<file path="src/rtl/ps2_receiver.sv">
// PS/2 device-to-host receiver with a first-word-fall-through scancode FIFO.
// Frames: start(0), 8 data bits LSB first, odd parity, stop(1).
// Optional build macro PS2_PARITY_CHECK_EN: when defined, frames with bad odd
// parity are dropped with a frame_err pulse; otherwise parity is ignored.
module ps2_receiver #(
  parameter int unsigned FIFO_DEPTH = 8,
  parameter int unsigned TIMEOUT    = 5000
) (
  input  logic       clk,
  input  logic       rst,
  input  logic       i_ps2_clk,
  input  logic       i_ps2_data,
  input  logic       i_rd_en,
  output logic [7:0] o_data,
  output logic       o_valid,
  output logic       o_overflow,
  output logic       o_frame_err
);

  localparam int unsigned AW = $clog2(FIFO_DEPTH);
  localparam int unsigned PW = AW + 1;
  localparam int unsigned TW = $clog2(TIMEOUT + 1);

  typedef enum logic [1:0] {StIdle, StData, StParity, StStop} state_e;

  // Synchroniser and edge-detect flops; reset high to match an idle bus
  logic r_clk_s1, r_clk_s2, r_clk_prev;
  logic r_dat_s1, r_dat_s2;

  state_e        r_state;
  logic [2:0]    r_bit_cnt;
  logic [7:0]    r_shreg;
  logic [TW-1:0] r_tcnt;
  logic          r_frame_err;
`ifdef PS2_PARITY_CHECK_EN
  logic          r_parity;
`endif

  logic [7:0]    r_mem [FIFO_DEPTH];
  logic [PW-1:0] r_wptr, r_rptr;
  logic [7:0]    r_data;
  logic          r_overflow;

  logic          w_fall;
  logic          w_frame_ok;
  logic          w_push;
  logic          w_full, w_empty, w_pop, w_wr, w_drop;
  logic [PW-1:0] w_wptr_nx, w_rptr_nx;
  logic [7:0]    w_head_nx;

  assign w_fall = r_clk_prev & ~r_clk_s2;

`ifdef PS2_PARITY_CHECK_EN
  assign w_frame_ok = r_dat_s2 & (^{r_shreg, r_parity});
`else
  assign w_frame_ok = r_dat_s2;
`endif

  assign w_push = (r_state == StStop) && w_fall && w_frame_ok;

  // Two-flop synchronisers plus previous-value flop for falling-edge detect
  always_ff @(posedge clk or posedge rst) begin
    if (rst) begin
      r_clk_s1   <= 1'b1;
      r_clk_s2   <= 1'b1;
      r_clk_prev <= 1'b1;
      r_dat_s1   <= 1'b1;
      r_dat_s2   <= 1'b1;
    end else begin
      r_clk_s1   <= i_ps2_clk;
      r_clk_s2   <= r_clk_s1;
      r_clk_prev <= r_clk_s2;
      r_dat_s1   <= i_ps2_data;
      r_dat_s2   <= r_dat_s1;
    end
  end

  // Frame FSM with inter-edge timeout; frame_err is a registered one-cycle pulse
  always_ff @(posedge clk or posedge rst) begin
    if (rst) begin
      r_state     <= StIdle;
      r_bit_cnt   <= '0;
      r_shreg     <= '0;
      r_tcnt      <= '0;
      r_frame_err <= 1'b0;
`ifdef PS2_PARITY_CHECK_EN
      r_parity    <= 1'b0;
`endif
    end else begin
      r_frame_err <= 1'b0;
      if (r_state == StIdle) begin
        r_tcnt <= '0;
        // A sampled 1 here is a glitch and is silently ignored
        if (w_fall && !r_dat_s2) begin
          r_state   <= StData;
          r_bit_cnt <= '0;
        end
      end else if (w_fall) begin
        r_tcnt <= '0;
        case (r_state)
          StData: begin
            r_shreg   <= {r_dat_s2, r_shreg[7:1]};
            r_bit_cnt <= r_bit_cnt + 3'd1;
            if (r_bit_cnt == 3'd7) r_state <= StParity;
          end
          StParity: begin
`ifdef PS2_PARITY_CHECK_EN
            r_parity <= r_dat_s2;
`endif
            r_state <= StStop;
          end
          StStop: begin
            r_state     <= StIdle;
            r_frame_err <= ~w_frame_ok;
          end
          default: r_state <= StIdle;
        endcase
      end else if (r_tcnt == TW'(TIMEOUT - 1)) begin
        r_state     <= StIdle;
        r_frame_err <= 1'b1;
        r_tcnt      <= '0;
      end else begin
        r_tcnt <= r_tcnt + TW'(1);
      end
    end
  end

  assign w_empty = (r_wptr == r_rptr);
  assign w_full  = (r_wptr[AW] != r_rptr[AW]) && (r_wptr[AW-1:0] == r_rptr[AW-1:0]);
  assign w_pop   = i_rd_en & ~w_empty;
  // A pop in the same cycle frees a slot, so a full FIFO still accepts the push
  assign w_wr    = w_push & (~w_full | w_pop);
  assign w_drop  = w_push & w_full & ~w_pop;

  assign w_wptr_nx = r_wptr + {{AW{1'b0}}, w_wr};
  assign w_rptr_nx = r_rptr + {{AW{1'b0}}, w_pop};
  // New head is the byte being written when it lands exactly at the next read slot
  assign w_head_nx = (w_wr && (w_rptr_nx == r_wptr)) ? r_shreg : r_mem[w_rptr_nx[AW-1:0]];

  // FIFO storage (no reset needed; pointers define occupancy)
  always_ff @(posedge clk) begin
    if (w_wr) r_mem[r_wptr[AW-1:0]] <= r_shreg;
  end

  // Pointers, registered head byte (holds last value when empty) and sticky overflow
  always_ff @(posedge clk or posedge rst) begin
    if (rst) begin
      r_wptr     <= '0;
      r_rptr     <= '0;
      r_data     <= '0;
      r_overflow <= 1'b0;
    end else begin
      r_wptr <= w_wptr_nx;
      r_rptr <= w_rptr_nx;
      if (w_wptr_nx != w_rptr_nx) r_data <= w_head_nx;
      if (w_pop)       r_overflow <= 1'b0;
      else if (w_drop) r_overflow <= 1'b1;
    end
  end

  assign o_data      = r_data;
  assign o_valid     = ~w_empty;
  assign o_overflow  = r_overflow;
  assign o_frame_err = r_frame_err;

endmodule

</file>
<file path="config.mk">
export PLATFORM = asap7
export DESIGN_NAME = ps2_receiver
export DESIGN_NICKNAME = d
export VERILOG_FILES = /design/src/rtl/ps2_receiver.sv
export SDC_FILE = /design/constraint.sdc
export NUM_CORES = 1
export LEC_CHECK = 0
export BUFFER_PORTS_ARGS = -buffer_cell BUFx3_ASAP7_75t_R
export CAP_MARGIN = 20
export CORE_AREA = 2 2 16.4 16.6
export CORNER = TC
export CTS_CLUSTER_DIAMETER = 15
export DETAILED_ROUTE_END_ITERATION = 8
export DIE_AREA = 0 0 18.4 18.6
export PLACE_DENSITY = 0.76
export RECOVER_POWER = 50
export SLEW_MARGIN = 30
export SYNTH_ARGS = -nofsm -noshare
export SYNTH_HDL_FRONTEND = slang
export SYNTH_SLANG_ARGS = --single-unit
</file>
<file path="constraint.sdc">
# times in ps, capacitances in fF
create_clock -name clk -period 500 [get_ports clk]
set_clock_uncertainty 20 [all_clocks]
set_input_delay 125 -clock clk [delete_from_list [all_inputs] [get_ports clk]]
set_output_delay 125 -clock clk [all_outputs]
set_load 1 [all_outputs]
</file>
== Word-level counts from Yosys, hierarchy flattened ==
Memories as Yosys holds them, arrays and structs flattened.
Index checks and enable logic that the tools add are counted.

* Multiplexer cells: 22
* Add/subtract/negate cells: 4
* Div/mod/pow operators: 0
* Equal/unequal tests: 12
* Magnitude comparators: 0
* Multiply operators: 0
* Bitwise logic cells: 12
* Shift operators: 0
* Reduce and logical (&&, ||, !) cells: 14

{| class="wikitable"
|+ Operators by type and width
! operator !! count
|-
| $mux W13 || 3
|-
| $add A13 B1 Y13 const B || 1
|-
| $eq A13 B13 Y1 const B || 1
|-
| $mux W3 || 4
|-
| $mux W2 || 5
|-
| $reduce_and A3 Y1 || 3
|-
| $add A4 B1 Y4 || 2
|-
| $eq A4 B4 Y1 || 2
|-
| $mux W1 || 8
|-
| $mux W8 || 1
|-
| $not A1 Y1 || 6
|-
| $reduce_bool A2 Y1 || 3
|-
| $and A1 B1 Y1 || 5
|-
| $logic_and A1 B1 Y1 || 5
|-
| $eq A2 B2 Y1 const B || 2
|-
| $ne A4 B4 Y1 || 1
|-
| $ne A4 B4 Y1 const B || 1
|-
| $pmux W2 S2 || 1
|-
| $add A3 B1 Y3 const B || 1
|-
| $eq A3 B3 Y1 || 1
|-
| $eq A3 B3 Y1 const B || 1
|-
| $reduce_bool A3 Y1 || 1
|-
| $eq A2 B1 Y1 const B || 1
|-
| $logic_not A2 Y1 || 1
|-
| other kinds (4) || 4
|}

* Memories: 1
* Bits of input ports: 5
* Bits in latches: 0
* Flip-flop bits (word level): 49
* Bits in read-only memories: 0
* Bits in writable memories: 64

{| class="wikitable"
|+ Memory list
! name !! depth !! width !! rd ports !! clocked after memory_dff !! write ports !! RTL line !! RTL
|-
| r_mem || 8 || 8 || 1 || 0 || 1 || 39 || <nowiki>logic [7:0] r_mem [FIFO_DEPTH];</nowiki>
|}

== Logic depth before layout (Yosys ltp) ==
Gate-level depths: netlist of run 1.

* Word-level depth: 8
* Depth in mapped cells: 11

== Worst setup path after synthesis of run 1 ==
Ideal clock, no wire load.

* Path kind: input to register
* Start point: input port i_rd_en
* End point: register r_data[0] (netlist: o_data[0])
* Arrival time: 386.5 ps
* Data required time: 460.0 ps
* Stages: 8
* Setup time: 20.0 ps
* Buffers on the path: 2
* Path slack: 73.6 ps
* Cells stage by stage: OR5x1 > BUFx6f > AND2x4 > OA211x2 > OR4x1 > BUFx6f > AOI21x1 > OA31x2

* Word-level cells in the longest chain between the ends: 5

{| class="wikitable"
|+ RTL lines
! what !! RTL line !! RTL
|-
| start, declared || 13 || <nowiki>input logic i_rd_en,</nowiki>
|-
| $and A1 B1 Y1 * || 130 || <nowiki>assign w_pop = i_rd_en & ~w_empty;</nowiki>
|-
| parallel branches: the longest is 4 deep, another holds $mem_v2 Z8 W8 || -- ||
|-
| end signal, assigned || 155 || <nowiki>if (w_wptr_nx != w_rptr_nx) r_data <= w_head_nx;</nowiki>
|-
| end, declared || 41 || <nowiki>logic [7:0] r_data;</nowiki>
|}

Mark *: on every way between the ends.
A chain may end at the register's enable or synchronous reset.

== Worst setup path after layout of run 1 ==
* Start point: register r_rptr[1]
* End point: output port o_valid

* Word-level cells in the longest chain between the ends: 2

{| class="wikitable"
|+ RTL lines
! what !! RTL line !! RTL
|-
| start, declared || 40 || <nowiki>logic [PW-1:0] r_wptr, r_rptr;</nowiki>
|-
| start signal, assigned || 154 || <nowiki>r_rptr <= w_rptr_nx;</nowiki>
|-
| $eq A4 B4 Y1 || 128 || <nowiki>assign w_empty = (r_wptr == r_rptr);</nowiki>
|-
| $not A1 Y1 || 162 || <nowiki>assign o_valid = ~w_empty;</nowiki>
|-
| end, declared || 15 || <nowiki>output logic o_valid,</nowiki>
|}

Every way passes these cells.

==> flow_metrics.tcl, run 1 <==
set metrics [dict create \
    clk_pin_slew_ps 16 \
    p_switching_uw 385 \
    final_antenna_net_count 0 \
    synth_comb_area_leader "compound AO/OA/AOI/OAI gates" \
    cap_violations 0 \
    core_area_um2 205 \
    design.die.area_um2 342 \
    num_rows 53 \
    diodes 0 \
    slowest_delay_ps 77 \
    cts_max_path_buffers 2 \
    swShare_pct 37.3 \
    p_leak_nw 100 \
    area_delta_synth_final_pct 8.17 \
    synth_compound_gate_area_share_pct 27.5 \
    dieHeight_um 18.6 \
    hp-class "input pin to flop" \
    hpwl_mm 1.23 \
    power_frac_clock_pct 30.0 \
    endpoint_kind "output port" \
    die_w_um 18.4 \
    cts.sinks 113 \
    wl_m3_um 919 \
    finalCriticalPeriod_ps 486 \
    syn_area_per_cell_um2 0.136 \
    setup-tns-final_ps 0 \
    drt-total-wl_mm 1.83 \
    worst_pin_slew_ps 313 \
    grt_pass1_wl_mm 2.97 \
    rsz0062_at_grt "no" \
    pre_cts_slack_ps 24.7 \
    netlist_instances 766 \
    mostFrequentLayoutCells "NAND2x1 (155), OA21x2 (74), DFFHQNx1 (64)" \
    vias 6881 \
    routedLengthm2_um 753 \
    yosys.area_share.simple_pct 27.4 \
    min_period_over_period_pct 97.3 \
    wl_per_cell_um 1.99 \
    initialDrtViolationCount 158 \
    grt_pass1_vias 6123 \
    ys_seq_area_share_pct 35.8 \
    holdBufCountCts 0 \
    arrival_ps 341 \
    slew_viol_final 0 \
    nets 806 \
    initial_core_util_pct 50.8 \
    route.detailed.drc 0 \
    path_class "flop to output port" \
    synthXorXnorAreaFrac_pct 2.35 \
    route.m4.wl_um 128 \
    outcome "finished clean" \
    io_pins 16 \
    cts_root_buf "BUFx4" \
    setup_viol 0 \
    timing.fmax_mhz 2060 \
    synth_adder_area_share_pct 0 \
    peakVddDrop_v 0.00357 \
    crit_path_top_delay_cell "DFFASRHQNx1" \
    final_common_cell "NAND2x1" \
    first_pass_iters 4 \
    hold_slack_ps 21.7 \
    p_int_uw 647 \
    cts_tree "done" \
    vias_per_cell 7.48 \
    gp_congestion 0.585 \
    drive_above_1_share_pct 33.9 \
    htreeDepth 4 \
    clock_latency_ps 86 \
    numPortBuffers 15 \
    grt_max_degree 81 \
    synth_warnings 1 \
    syn_area_um2 104 \
    cp_max_fo 26 \
    ff2ff_setup_slack_ps 31 \
    hold_viol 0 \
    overflow 0 \
    grtUsageTotal_pct 6.48 \
    numCtsBuffers 17 \
    power_frac_seq_pct 31.3 \
    combinationalPowerShare_pct 38.7 \
    power-per-cell-area_mw_per_mm2 9170 \
    setup_ws_ps 13.7 \
    relSlewSlack_pct 2.06 \
    worst_ep_required_time_ps 355 \
    start_kind "flop" \
    path_cells "XNOR2x1 > AND4x2 > INVx3 > BUFx6f > BUFx3" \
    ys_ff_latch 113 \
    synth.distinct_cells 40 \
]
## cells by family (layout without fill, tap and decap cells)
group,after synthesis,after routing
simple gates,315,315
compound gates,211,211
flops,113,113
buf+inv,111,111
xor+xnor,15,15
other cells,1,49
## synth_stat cells
| cell type | n | area share [%] |
|---|---|---|
| AOI21x1 | 6 | 0.67 |
| AO21x2 | 1 | 0.098 |
| BUFx6f | 5 | 0.70 |
| OA21x2 | 74 | 7.3 |
| AND4x2 | 1 | 0.11 |
| AO22x1 | 1 | 0.13 |
| TIEHIx1 | 1 | 0.042 |
| AND3x1 | 26 | 2.2 |
| OR3x1 | 33 | 2.8 |
| BUFx2 | 60 | 4.2 |
| NAND2x1 | 154 | 13 |
| XNOR2x2 | 6 | 0.92 |
| AOI22x1 | 33 | 4.6 |
| AO211x2 | 25 | 5.6 |
| AND3x2 | 1 | 0.098 |
| DFFHQNx1 | 64 | 18 |
| OAI21x1 | 3 | 0.34 |
| AND2x2 | 41 | 3.4 |
| AND5x1 | 1 | 0.11 |
| AO21x1 | 9 | 0.76 |
| AND2x4 | 1 | 0.14 |
| INVx1 | 43 | 1.8 |
| XOR2x2 | 6 | 0.92 |
| AND4x1 | 35 | 3.4 |
| OA31x2 | 8 | 1.7 |
| OA211x2 | 36 | 4.0 |
| XNOR2x1 | 2 | 0.34 |
| NOR2x1 | 6 | 0.50 |
| OR2x2 | 8 | 0.67 |
| AOI211x1 | 10 | 1.7 |
| AO32x1 | 2 | 0.22 |
| BUFx3 | 2 | 0.17 |
| NAND2x2 | 1 | 0.14 |
| XOR2x1 | 1 | 0.17 |
| OR5x1 | 3 | 0.34 |
| INVx2 | 1 | 0.056 |
| OAI22x1 | 3 | 0.42 |
| DFFASRHQNx1 | 49 | 18 |
| NOR3x1 | 1 | 0.15 |
| OR4x1 | 3 | 0.29 |
## critical path, delay by kind of cell (launching register included)
kind	cells	cell delay (ps)
flops	1	77
buf+inv	3	89
simple gates	1	46
xor+xnor	1	34
## final timing paths
check / startpoint / endpoint / cells after the start
max: r_rptr[1]$_DFF_PP0_ / o_valid / 5
min: i_ps2_clk / r_clk_s1$_DFF_PP1_ / 1
max reg2reg: r_rptr[2]$_DFF_PP0_ / o_data[2]$_DFFE_PP0P_ / 8
min reg2reg: r_clk_s1$_DFF_PP1_ / r_clk_s2$_DFF_PP1_ / 1
max in group asynchronous: rst / o_data[3]$_DFFE_PP0P_ / 3
min in group asynchronous: rst / r_wptr[3]$_DFF_PP0_ / 2
## final cells by class
class                      instances  area (um2)
clock inverter                     9       0.831
multi-input combinational        541        59.4
timing repair buffer              35        3.48
tie                               49        2.14
inverter                          44        1.97
clock buffer                      23        4.37
tap                              106        3.09
fill                            1042        92.2
sequential                       113        37.2
## repair_timing
action,CTS,global route
gates resized for setup,0,0
setup buffers,0,2
hold endpoints to repair,0,0
setup endpoints to repair,0,1
## power by group through the flow
| stage | clock network [mW] | logic (mW) | registers (mW) |
|---|---|---|---|
| after global placement | 0 | 0.383 | 0.332 |
| final | 0.310 | 0.399 | 0.323 |
| after floorplan | 0 | 0.356 | 0.323 |
| after CTS | 0.312 | 0.387 | 0.326 |
| after global routing | 0.321 | 0.418 | 0.326 |
| after detailed placement | 0 | 0.386 | 0.332 |
## layer usage
layer / global-route usage (%) / share of wire [%] / vias to the layer above
M7: 0 / 0 / -
M1: - / - / 2695
M3: 13.2 / 50 / 309
M2: 15.1 / 41 / 3853
M6: 0 / 0 / 0
M4: 1.69 / 7.0 / 24
M5: 1.50 / 1.4 / 0
## sequential cells by signal, indices dropped and copies added (netlist names), 2 cells and up
register and flops:
r_wptr 4, r_bit_cnt 3, r_mem 64, r_shreg 8, o_data 8, r_rptr 4
r_tcnt 13, r_state 2
## per-stage QoR
step / power (mW) / cells / cell area [um2] / utilization [%]
2_1_floorplan: 0.678 / 814 / 106 / -
3_5_place_dp: 0.718 / 884 / 107 / 52.2
3_3_place_gp: 0.715 / 884 / 107 / 52.2
5_1_grt: 1.06 / 920 / 113 / 55.0
4_1_cts: 1.02 / 916 / 112 / 54.7
6_report: 1.03 / 920 / 113 / 55.0
No activity file was read; power rests on OpenSTA's default activity.
==> run 2, diff against run 1 <==
Settings changed: ABC_AREA set to 1, CORE_AREA 2 2 16.4 16.6 to 1.2 1.2 14.8 15, DIE_AREA 0 0 18.4 18.6 to 0 0 16 16.2, GPL_TIMING_DRIVEN set to 0, PLACE_DENSITY 0.76 to 0.75.
==> run 2 against run 1 <==
  * Wire length shrank 8.8%
  * Maximum frequency is 5.5% higher
  * Worst hold slack better by 0.26 ps
  * Worst setup slack improved by 25 ps
  * Synthesized area down 12%
  * Non-clock buffer count increased by 20
  * Sequential share of layout area grew 3.1 points
  * Combinational power is 87% higher
  * Sequential cell count stayed put
  * Largest cell class unchanged
==> flow_metrics.tcl, run 2 <==
set metrics [dict create \
    worst-r2r-cell-count 12 \
    core_area_um2 183 \
    fin_area_um2 103 \
    path_delay_family "simple AND/OR/NAND/NOR gates" \
    synth_comb_area_leader "simple AND/OR/NAND/NOR gates" \
    grt_max_degree 23 \
    drive_above_1_share_pct 16.0 \
    clock_latency_ps 84 \
    ys_seq_area_share_pct 40.6 \
    io_pins 16 \
    drt-total-wl_mm 1.67 \
    netlist_instances 680 \
    initial_core_util_pct 50.1 \
    pre_cts_slack_ps 34.6 \
    first_pass_iters 4 \
    nets 769 \
    setup_viol 0 \
    diodes 0 \
    peakVddDrop_v 0.00381 \
    numPortBuffers 15 \
    grt_pass1_vias 5536 \
    path_cells "BUFx2 > XNOR2x1 > NAND2x1 > NOR2x1 > AOI21x1 > AND3x1 > BUFx6f > OAI21x1 > NAND2x1 > NOR2x2 > AND2x4 > OAI21x1" \
    hold_slack_ps 21.9 \
    combinationalPowerShare_pct 52.3 \
    cts_root_buf "BUFx4" \
    synth_warnings 1 \
    die_w_um 16 \
    synth_compound_gate_area_share_pct 21.8 \
    route.detailed.drc 0 \
    clk_pin_slew_ps 15 \
    largest_reg_flops 64 \
    post_cts_resize_count 0 \
    swShare_pct 44.1 \
    setup_ws_ps 39.1 \
    gp_congestion 0.567 \
    arrival_ps 503 \
    start_kind "flop" \
    postCtsSetupRepairBufs 0 \
    p_switching_uw 630 \
    setup-tns-final_ps 0 \
    power-per-cell-area_mw_per_mm2 13900 \
    yosysTopAreaCell "DFFHQNx1" \
    syn_area_per_cell_um2 0.135 \
    dieHeight_um 16.2 \
    yosys.area_share.simple_pct 25.4 \
    grt_pass1_wl_mm 2.74 \
    placed_area_um2 98.5 \
    hold_depth 1 \
    numCtsBuffers 17 \
    cts_tree "done" \
    ff2ff_setup_slack_ps 39 \
    design.die.area_um2 259 \
    power_frac_seq_pct 26.4 \
    rsz0062_at_grt "no" \
    relSlewSlack_pct 52.2 \
    num_rows 50 \
    synthXorXnorAreaFrac_pct 3.58 \
    cap_violations 0 \
    path_buf_inv 2 \
    crit_path_top_delay_cell "DFFASRHQNx1" \
    timing.fmax_mhz 2170 \
    ys_top_cells_by_area "DFFHQNx1 (20%), DFFASRHQNx1 (20%), AO21x1 (9.3%), NOR2x1 (8.1%), NAND3x1 (7.3%)" \
    p_int_uw 798 \
    worst_ep_required_time_ps 543 \
    slew_viol_final 0 \
    p_leak_nw 78.6 \
    synthTopCellsByCount "AO21x1 (98), INVx1 (96), NOR2x1 (85)" \
    vias_per_cell 6.67 \
    mostFrequentLayoutCells "AO21x1 (98), INVx1 (96), NOR2x1 (85)" \
    overflow 0 \
    hold_viol 0 \
    min_period_over_period_pct 92.2 \
    vias 5846 \
    htreeDepth 4 \
    nFillCells 889 \
    slowest_delay_ps 55 \
    final_antenna_net_count 0 \
    endpoint_kind "flop" \
    async_reset_ff_share_pct 43.4 \
    hp-class "input pin to flop" \
    area_delta_synth_final_pct 12.3 \
    finalCriticalPeriod_ps 461 \
    syn_area_um2 91.7 \
    synth_adder_area_share_pct 0 \
    yosysMostFrequentCell "AO21x1" \
    synth.distinct_cells 36 \
    power_frac_clock_pct 21.4 \
    path_class "flop to flop" \
    worst_pin_slew_ps 153 \
    ys_ff_latch 113 \
    hpwl_mm 1.24 \
    synth.top_cell.area_share_pct 20.3 \
    cp.depth 12 \
    grtUsageTotal_pct 8.19 \
    wl_per_cell_um 1.90 \
    initialDrtViolationCount 129 \
    holdBufCountCts 0 \
    ys.flop_type "DFFHQNx1" \
    cts_max_path_buffers 2 \
    final_common_cell "AO21x1" \
    cp_max_fo 10 \
    cts.sinks 113 \
    outcome "finished clean" \
]
run 2: cell types whose count changed after synthesis, sizes merged, moves of 45 or more:
| cell | delta |
|---|---|
| OA21 | -71 |
| INV | +53 |
| NAND2 | -117 |
| AO21 | +88 |
| AOI21 | +45 |
| NOR2 | +81 |
run 2: routing by layer:
| layer | wire length, um | global-route usage, % | vias to the layer above |
|---|---|---|---|
| M2 | 646 | 18.3 | 3242 |
| M5 | 30 | 2.08 | 0 |
| M4 | 124 | 1.98 | 31 |
| M6 | 0 | 0 | 0 |
| M1 | - | - | 2310 |
| M7 | 0 | 0 | - |
| M3 | 866 | 17.3 | 263 |
run 2: kinds of logic (layout without fill, tap and decap cells):
logic type | count (synthesis) | after routing
buf+inv | 135 | 184
compound gates | 196 | 196
other cells | 1 | 49
xor+xnor | 20 | 20
flops | 113 | 113
simple gates | 215 | 215
run 2: path summary, 6_finish.rpt:
kind / startpoint / endpoint
max: r_wptr[1]$_DFF_PP0_ / o_data[3]$_DFFE_PP0P_
min: i_ps2_data / r_dat_s1$_DFF_PP1_
max reg2reg: r_wptr[1]$_DFF_PP0_ / o_data[3]$_DFFE_PP0P_
min reg2reg: r_dat_s1$_DFF_PP1_ / r_dat_s2$_DFF_PP1_
max in group asynchronous: rst / r_clk_s2$_DFF_PP1_
min in group asynchronous: rst / o_data[4]$_DFFE_PP0P_
run 2: cell type report:
class                      count  area, um2  share of cell area, %
buffer                        38       3.30                   3.20
clock buffer                  22       4.26                   4.13
clock inverter                10      0.875                  0.849
inverter                      97       4.39                   4.26
multi-input combinational    431       46.6                   45.2
sequential                   113       37.2                   36.1
tap                          100       2.92                   2.83
tie                           49       2.14                   2.08
timing repair buffer          17       1.33                   1.29
run 2: through the flow:
stage	std cells	total power [mW]	utilization, %
2_1_floorplan	728	1.03	-
3_3_place_gp	843	1.12	53.6
4_1_cts	877	1.44	56.7
5_1_grt	877	1.48	56.3
3_5_place_dp	845	1.14	53.8
6_report	877	1.43	56.3
run 2: power groups by stage:
stage	Combinational (mW)	Sequential [mW]	Clock, mW
after floorplan	0.647	0.379	0
after global placement	0.739	0.383	0
after detailed placement	0.751	0.384	0
after CTS	0.753	0.378	0.308
after global routing	0.780	0.380	0.318
final	0.747	0.376	0.305
==> run 3, diff against run 2 <==
Settings changed: PLACE_DENSITY 0.75 to unset, PLACE_DENSITY_LB_ADDON set to 0.05.
==> run 3 against run 2 <==
  * Critical path depth did not move
  * Worst hold slack improved by 2.8 ps
  * Core utilization rose by 0.20 points
  * Power rose by 1.1%
  * Die area did not move
  * First-iteration DRC count fell by 10%
  * Sequential power barely moved
  * Cell count did not move
  * Clock power rose by 6.6%
  * Non-clock buffer count did not move
  * Register-to-register slack barely moved
  * Combinational power fell by 0.5%
  * Critical path type unchanged
==> flow_metrics.tcl, run 3 (synthesis gave the netlist of run 2 again) <==
set metrics [dict create \
    crit_path_top_delay_cell "DFFASRHQNx1" \
    numCtsBuffers 17 \
    nFillCells 999 \
    dieHeight_um 16.2 \
    holdBufCountCts 0 \
    mostFrequentLayoutCells "AO21x1 (98), INVx1 (96), NOR2x1 (85)" \
    wl_m3_um 820 \
    cp-endpoint "o_data[3]$_DFFE_PP0P_" \
    io_pins 16 \
    clock_latency_ps 82 \
    area_delta_synth_final_pct 12.7 \
    path_delay_family "simple AND/OR/NAND/NOR gates" \
    route.detailed.drc 0 \
    diodes 0 \
    worst_ep_required_time_ps 540 \
    cts_root_buf "BUFx4" \
    fin_area_um2 103 \
    overflow 0 \
    crit_start "r_wptr[1]$_DFF_PP0_" \
    placed_area_um2 98.5 \
    wl_per_cell_um 1.93 \
    power-per-cell-area_mw_per_mm2 14000 \
    path_class "flop to flop" \
    routedLengthm2_um 746 \
    nets 769 \
    final_antenna_net_count 0 \
    largest_reg_flops 64 \
    core_area_um2 183 \
    worst-r2r-cell-count 12 \
    rsz0062_at_grt "no" \
    gp_congestion 0.552 \
    p_leak_nw 79.2 \
    relSlewSlack_pct 56.1 \
    setup_viol 0 \
    drt-total-wl_mm 1.69 \
    arrival_ps 502 \
    clk_pin_slew_ps 14 \
    drive_above_1_share_pct 16.0 \
    postCtsSetupRepairBufs 0 \
    routed.top_layer "M5" \
    finalPower_mw 1.44 \
    timing.fmax_mhz 2160 \
    die_w_um 16 \
    outcome "finished clean" \
    setup-tns-final_ps 0 \
    cap_violations 0 \
    post_cts_resize_count 0 \
    initial_core_util_pct 50.1 \
    grtUsageTotal_pct 8.18 \
    cts.sinks 113 \
    reg2reg_from "r_wptr[1]$_DFF_PP0_" \
    vias 5861 \
    path_buf_inv 2 \
    cts_max_path_buffers 2 \
    finalCriticalPeriod_ps 462 \
    num_rows 50 \
    numPortBuffers 15 \
    design.die.area_um2 259 \
    start_kind "flop" \
    first_pass_iters 2 \
    initialDrtViolationCount 116 \
    endpoint_kind "flop" \
    htreeDepth 4 \
    hpwl_mm 1.24 \
    cts_tree "done" \
    peakVddDrop_v 0.00413 \
    slew_viol_final 0 \
    r2r_end "o_data[3]$_DFFE_PP0P_" \
    worst_pin_slew_ps 141 \
    final_common_cell "AO21x1" \
    path_cells "BUFx2 > XNOR2x1 > NAND2x1 > NOR2x1 > AOI21x1 > AND3x1 > BUFx6f > OAI21x1 > NAND2x1 > NOR2x2 > AND2x4 > OAI21x1" \
    slowest_delay_ps 54 \
    route.m4.wl_um 94 \
    grt_max_degree 21 \
    hp-class "input pin to flop" \
    cp.depth 12 \
    ff2ff_setup_slack_ps 38 \
    vias_per_cell 6.68 \
    grt_pass1_vias 5418 \
    min_period_over_period_pct 92.4 \
    cp_max_fo 10 \
    grt_pass1_wl_mm 2.71 \
    hold_viol 0 \
]
run 3: cell types whose count changed in the layout (fill, tap and decap cells not counted), sizes merged:
cell  previous run  this run
BUF             77        82
INV            107       102
run 3: power breakdown:
| group | total (mW) | internal (mW) | switching [mW] |
|---|---|---|---|
| clock | 0.325 | 0.211 | 0.114 |
| combinational | 0.743 | 0.280 | 0.463 |
| sequential | 0.377 | 0.334 | 0.0429 |
run 3: worst min-delay path by stage:
| stage | cells after the start | slack [ps] | end | start |
|---|---|---|---|---|
| after CTS | 1 | 20 | r_clk_s1$_DFF_PP1_ | i_ps2_clk |
| after global placement | 1 | 27 | r_dat_s2$_DFF_PP1_ | r_dat_s1$_DFF_PP1_ |
| after floorplan | 1 | 27 | r_clk_s2$_DFF_PP1_ | r_clk_s1$_DFF_PP1_ |
| after global routing | 1 | 18 | r_clk_s1$_DFF_PP1_ | i_ps2_clk |
| final | 1 | 25 | r_clk_s1$_DFF_PP1_ | i_ps2_clk |
| after detailed placement | 1 | 28 | r_dat_s2$_DFF_PP1_ | r_dat_s1$_DFF_PP1_ |
run 3: final cells by class:
type | instances | area [um2] | share of cell area (%)
multi-input cells | 431 | 46.6 | 45.0
plain buffers | 38 | 3.30 | 3.19
repair buffers | 17 | 1.33 | 1.28
clock inverters | 5 | 0.408 | 0.395
tie cells | 49 | 2.14 | 2.07
flip-flops and latches | 113 | 37.2 | 36.0
well taps | 100 | 2.92 | 2.82
clock buffers | 27 | 5.09 | 4.92
inverters | 97 | 4.39 | 4.25
run 3: per-layer routing:
metal  global-route usage (%)  up-vias
M5                       2.18        0
M7                          0        -
M3                       15.9      226
M4                       1.62       30
M2                       20.2     3292
M1                          -     2313
M6                          0        0
run 3: worst register-to-register path, stage delays in order (launching register included):
cell and delay, ps:
DFFASRHQNx1 54, BUFx2 39, XNOR2x1 34, NAND2x1 25, NOR2x1 18, AOI21x1 50, AND3x1 45, BUFx6f 26
OAI21x1 14, NAND2x1 21, NOR2x2 34, AND2x4 43, OAI21x1 17
run 3: through the flow:
step	util, %	hold slack, ps	std cells	setup slack, ps
finish	56.5	24.8	877	37.9
floorplan	-	26.6	728	79.8
global route	56.5	18.1	877	15.0
global placement	53.6	26.7	843	35.9
CTS	56.9	20.3	877	47.3
detailed placement	53.8	27.8	845	34.1
